[src/rtl/cache_mem_arbiter.sv]
// Arbitrates I/D cache line misses onto one 4-beat pmem burst port.
// Optional CACHE_ARB_RR_EN: round-robin instead of fixed D > I.
module cache_mem_arbiter #(
  parameter int LINE_W  = 256,
  parameter int BURST_W = 64,
  parameter int ADDR_W  = 32
) (
  input  logic               clk,
  input  logic               rst,
  input  logic               i_read,
  input  logic [ADDR_W-1:0]  i_address,
  output logic [LINE_W-1:0]  i_rdata,
  output logic               i_resp,
  input  logic               d_read,
  input  logic               d_write,
  input  logic [ADDR_W-1:0]  d_address,
  input  logic [LINE_W-1:0]  d_wdata,
  output logic [LINE_W-1:0]  d_rdata,
  output logic               d_resp,
  output logic               pmem_read,
  output logic               pmem_write,
  output logic [ADDR_W-1:0]  pmem_address,
  output logic [BURST_W-1:0] pmem_wdata,
  input  logic [BURST_W-1:0] pmem_rdata,
  input  logic               pmem_resp
);

  localparam int BEATS = LINE_W / BURST_W;
  localparam int BW    = $clog2(BEATS);
  localparam int OFS   = $clog2(LINE_W / 8);

  typedef enum logic [2:0] {
    IDLE, I_RD, D_RD, D_WR, RESP
  } state_t;

  localparam logic OWN_I = 1'b0;
  localparam logic OWN_D = 1'b1;

  state_t              state;
  logic [BW-1:0]       beat;
  logic                owner;
  logic [LINE_W-1:0]   line_q;
  logic [LINE_W-1:0]   fill;
  logic [ADDR_W-1:0]   req_addr;
  logic                d_req;
  logic                grant_d;
  logic                grant_i;
  logic                last_beat;
  logic                unused_bits;

  assign d_req       = d_read | d_write;
  assign last_beat   = beat == BW'(BEATS - 1);
  assign unused_bits = ^{i_address[OFS-1:0], d_address[OFS-1:0]};

`ifdef CACHE_ARB_RR_EN
  logic last_owner;
  // On contention, favour whoever was not served last.
  assign grant_d = d_req & (!i_read | last_owner == OWN_I);
`else
  assign grant_d = d_req;
`endif
  assign grant_i = i_read & !grant_d;

  always_comb begin
    req_addr = grant_d ? d_address : i_address;
    fill     = line_q;
    fill[beat*BURST_W +: BURST_W] = pmem_rdata;
  end

  assign pmem_wdata = pmem_write ?
    line_q[beat*BURST_W +: BURST_W] : '0;

  always_ff @(posedge clk or negedge rst) begin
    if (!rst) begin
      state        <= IDLE;
      beat         <= '0;
      owner        <= OWN_I;
      line_q       <= '0;
      i_rdata      <= '0;
      i_resp       <= 1'b0;
      d_rdata      <= '0;
      d_resp       <= 1'b0;
      pmem_read    <= 1'b0;
      pmem_write   <= 1'b0;
      pmem_address <= '0;
    end else begin
      case (state)
        IDLE: begin
          if (grant_d | grant_i) begin
            pmem_address <= {req_addr[ADDR_W-1:OFS], OFS'(0)};
            beat         <= '0;
            owner        <= grant_d;
            if (grant_d & d_write) begin
              line_q     <= d_wdata;
              pmem_write <= 1'b1;
              state      <= D_WR;
            end else begin
              pmem_read <= 1'b1;
              state     <= grant_d ? D_RD : I_RD;
            end
          end
        end
        I_RD, D_RD: begin
          if (pmem_resp) begin
            line_q <= fill;
            beat   <= beat + 1'b1;
            if (last_beat) begin
              pmem_read <= 1'b0;
              state     <= RESP;
              if (owner == OWN_D) begin
                d_resp  <= 1'b1;
                d_rdata <= fill;
              end else begin
                i_resp  <= 1'b1;
                i_rdata <= fill;
              end
            end
          end
        end
        D_WR: begin
          if (pmem_resp) begin
            beat <= beat + 1'b1;
            if (last_beat) begin
              pmem_write <= 1'b0;
              state      <= RESP;
              d_resp     <= 1'b1;
              d_rdata    <= line_q;
            end
          end
        end
        RESP: begin
          i_resp <= 1'b0;
          d_resp <= 1'b0;
          state  <= IDLE;
        end
        default: state <= IDLE;
      endcase
    end
  end

`ifdef CACHE_ARB_RR_EN
  always_ff @(posedge clk or negedge rst) begin
    if (!rst)
      last_owner <= OWN_I;
    else if (state == IDLE && (grant_d | grant_i))
      last_owner <= grant_d;
  end
`endif

endmodule

[config.mk]
export PLATFORM = asap7
export DESIGN_NAME = cache_mem_arbiter
export DESIGN_NICKNAME = d
export VERILOG_FILES = /design/src/rtl/cache_mem_arbiter.sv
export SDC_FILE = /design/constraint.sdc
export NUM_CORES = 2
export LEC_CHECK = 0
export ABC_CLOCK_PERIOD_IN_PS = 195
export BUFFER_PORTS_ARGS = -buffer_cell BUFx2_ASAP7_75t_R
export CORE_MARGIN = 1
export CORE_UTILIZATION = 50
export CORNER = BC
export CTS_BUF_LIST = BUFx2_ASAP7_75t_R
export CTS_CLUSTER_DIAMETER = 20
export DETAILED_ROUTE_END_ITERATION = 6
export GPL_TIMING_DRIVEN = 0
export MAX_ROUTING_LAYER = M5
export PLACE_DENSITY = 0.79
export SYNTH_ARGS = -nofsm -noshare
export SYNTH_HDL_FRONTEND = slang
export SYNTH_SLANG_ARGS = --single-unit
[constraint.sdc]
# times in ps, capacitances in fF
create_clock -name clk -period 195 [get_ports clk]
set_input_delay 9.75 -clock clk [delete_from_list [all_inputs] [get_ports clk]]
set_output_delay 9.75 -clock clk [all_outputs]
set_load 1 [all_outputs]
==> metrics.txt <==
status finished, violations left; failing checks max-slew violations, negative setup slack; critical path endpoint category async pin; Rows 135; htree depth 4; register bit total from synthesis 805; Detailed Route Iter0 Violations 3327; largest net degree at the start of global routing 124; Cell Area, Placed 793 sq um; max_cap viols 0; M4 WL 8500 microns; first-pass GRT wire length 40600 microns; Synth area leaders DFFASRHQNx1, OA31x2, AO22x1; CTS tree built; Ports 1002; die area 1500 sq um; count of cell types in the netlist 33; clock transition at the registers of the reported paths 23 ps; wl on M2 7800 microns; delay-heaviest family, CP buffers and inverters; period utilization 178%; Layout Skew 10.1 ps; Detailed Route WL 38600 microns; DRT Pass-1 Iters 7; core footprint 1330 sq um; Port Buffer Count 984; worst setup path class in -> async; Seq/Total Area, Yosys 45.4%; power consumption 50.2 mW; Synth Cell Area 673 sq um; routed wl M3 17500 microns; Max-slew headroom -3.50%; Pleak 533 nW; post-synth top area share 45.4%; unrepaired setup endpoints after global routing yes; pwr dens 48000 nW/um^2; CP max FO 121; Crit path largest cell delay 59 ps; Ys Warns 1; fin cells 9837; Max Slew Vio Count 28; Main synth FF type DFFASRHQNx1; GRT Util Overall 30.0%; Remaining Overflow, GRT 0; post-synth top area cell DFFASRHQNx1; Layout area overhead 55.6%; Clock Tree Root BUFx2; Tmin final 346 ps; synth cell count leaders INVx1, DFFASRHQNx1, AO22x1; # setup viols final 1646; placed instance count 6730; Fin. Hold Viols 0; worst path cell trace BUFx2 -> BUFx2 -> BUFx8 -> BUFx2 -> BUFx8 -> BUFx2 -> BUFx8 -> BUFx2 -> BUFx16f -> BUFx24 -> BUFx24; syn avg cell area 0.146 sq um; share of cells above drive strength 1 57.8%; Routed Antenna Nets 0; Cells after Synth 4593; Initial Util 50.4%; GPL Wtd Cong 0.739; NumNets Final 9800; Final HPWL DP 19800 microns; Worst EP required 325 ps; Die X 38.7 microns; CTS Buffer Depth 3; Final Instance Area 1050 sq um; most frequent cell after synthesis INVx1; CTS buffer count 143; Antenna diodes 0; Die H 38.7 microns; number of global-route vias before repair 59799; f_max 2890 MHz; dpl ws -86.6 ps; DR WL/cell 3.92 microns; Remaining DRCs 0; vias 84728; vias per cell 8.61; worst-margin pin slew 331 ps; maximum vdd drop 21.6 mV; Sink Count 805; final setup margin -151 ps; worst hold path class in -> async; Crit-path slowest cell BUFx24; Worst Setup Start Kind input pin; WP data arrival 476 ps; CP Buf/Inv Count 11; Async S/R FF share, synth 100%; Crit path top cell by count BUFx2; Clock Latency Late Sink 118 ps
==> kinds of logic after synthesis <==
logic type             Yosys count  share of synthesized area, %
other                            2                        0.0130
flip-flops                     805                          45.4
AO/OA/AOI/OAI                 1556                          30.2
XOR/XNOR                         1                        0.0238
buffers and inverters         1252                          10.7
AND/OR/NAND/NOR                977                          13.6
==> final timing paths <==
| check | slack, ps | depth (start not counted) | to | startpoint |
|---|---|---|---|---|
| max in group clk | -142 | 8 | pmem_wdata[52] | beat[0] |
| hold / removal | 4 | 9 | i_rdata[138] | rst |
| min in group clk | 7 | 9 | d_rdata[64] | pmem_rdata[0] |
| setup / recovery | -151 | 11 | d_rdata[167] | rst |
| setup reg to reg | -71 | 9 | d_rdata[254] | beat[0] |
| hold reg to reg | 40 | 1 | i_rdata[152] | i_rdata[152] |
==> cell usage in the layout, fill, tap and decap left out, types with 25 or more instances in the layout <==
cell            n
OA211x2       134
AOI21x1       196
BUFx12f        87
DFFASRHQNx1   805
AO22x2         90
BUFx6f        136
AND5x1        192
AO21x1        356
AND2x2        348
OA21x2         94
BUFx4f         42
INVx2          25
OA31x2        256
NAND2x1       156
BUFx3         142
NOR2x1        258
BUFx2        4077
AO22x1        358
AO32x1         66
INVx1         804
TIEHIx1       805
==> per-stage QoR <==
step	TNS, ps	utilization (%)	hold WS (ps)
6_report	-77610	78.4	3.57
2_1_floorplan	-13282	-	-7.15
3_5_place_dp	-53147	59.4	21.4
5_1_grt	-72800	78.4	-4.92
3_3_place_gp	-720401	59.2	36.6
4_1_cts	-52209	69.2	-57.6
==> final cells by class <==
type / instances / area [sq um]
tap: 338 / 9.86
sequential: 805 / 305
tie: 810 / 35.4
inverter: 807 / 35.4
timing repair buffer: 3865 / 295
fill: 3983 / 288
multi-input combinational: 2537 / 297
clock buffer: 205 / 14.9
clock inverter: 29 / 1.81
buffer: 441 / 52.8
==> tightest hold or removal path: stages <==
cell and delay [ps]:
BUFx2 10, BUFx2 12, BUFx8 15, BUFx2 12
BUFx8 15, BUFx2 12, BUFx8 15, BUFx2 15
BUFx16f 18
==> where the power goes <==
part	internal, mW	switching (mW)	total [mW]	leakage [nW]
registers	10.7	2.69	13.4	95.4
clock network	1.43	2.72	4.15	9.99
logic	15.9	16.8	32.6	427
==> registers in the layout (all words and copies together) (netlist names) <==
name and cells:
state 3, pmem_address 27, d_resp 1, d_rdata 256, pmem_read 1, line_q 256
i_resp 1, owner 1, i_rdata 256, pmem_write 1, beat 2
==> metal layers <==
layer  share of wire, %  GRT usage (%)
M4                   22           10.8
M6                    0              -
M3                   45           47.2
M5                   12           8.19
M2                   20           47.3
M7                    0              -
==> timing repair <==
| action | in CTS | in global routing |
|---|---|---|
| hold buffers | 1402 | 1324 |
| setup endpoints to repair | 1222 | 1593 |
| setup buffers | 18 | 79 |
| endpoints found under the hold margin | 1155 | 301 |
| pin swaps | 2 | 57 |
| cloned | 13 | 42 |
Power figures use the tool's default switching activity.
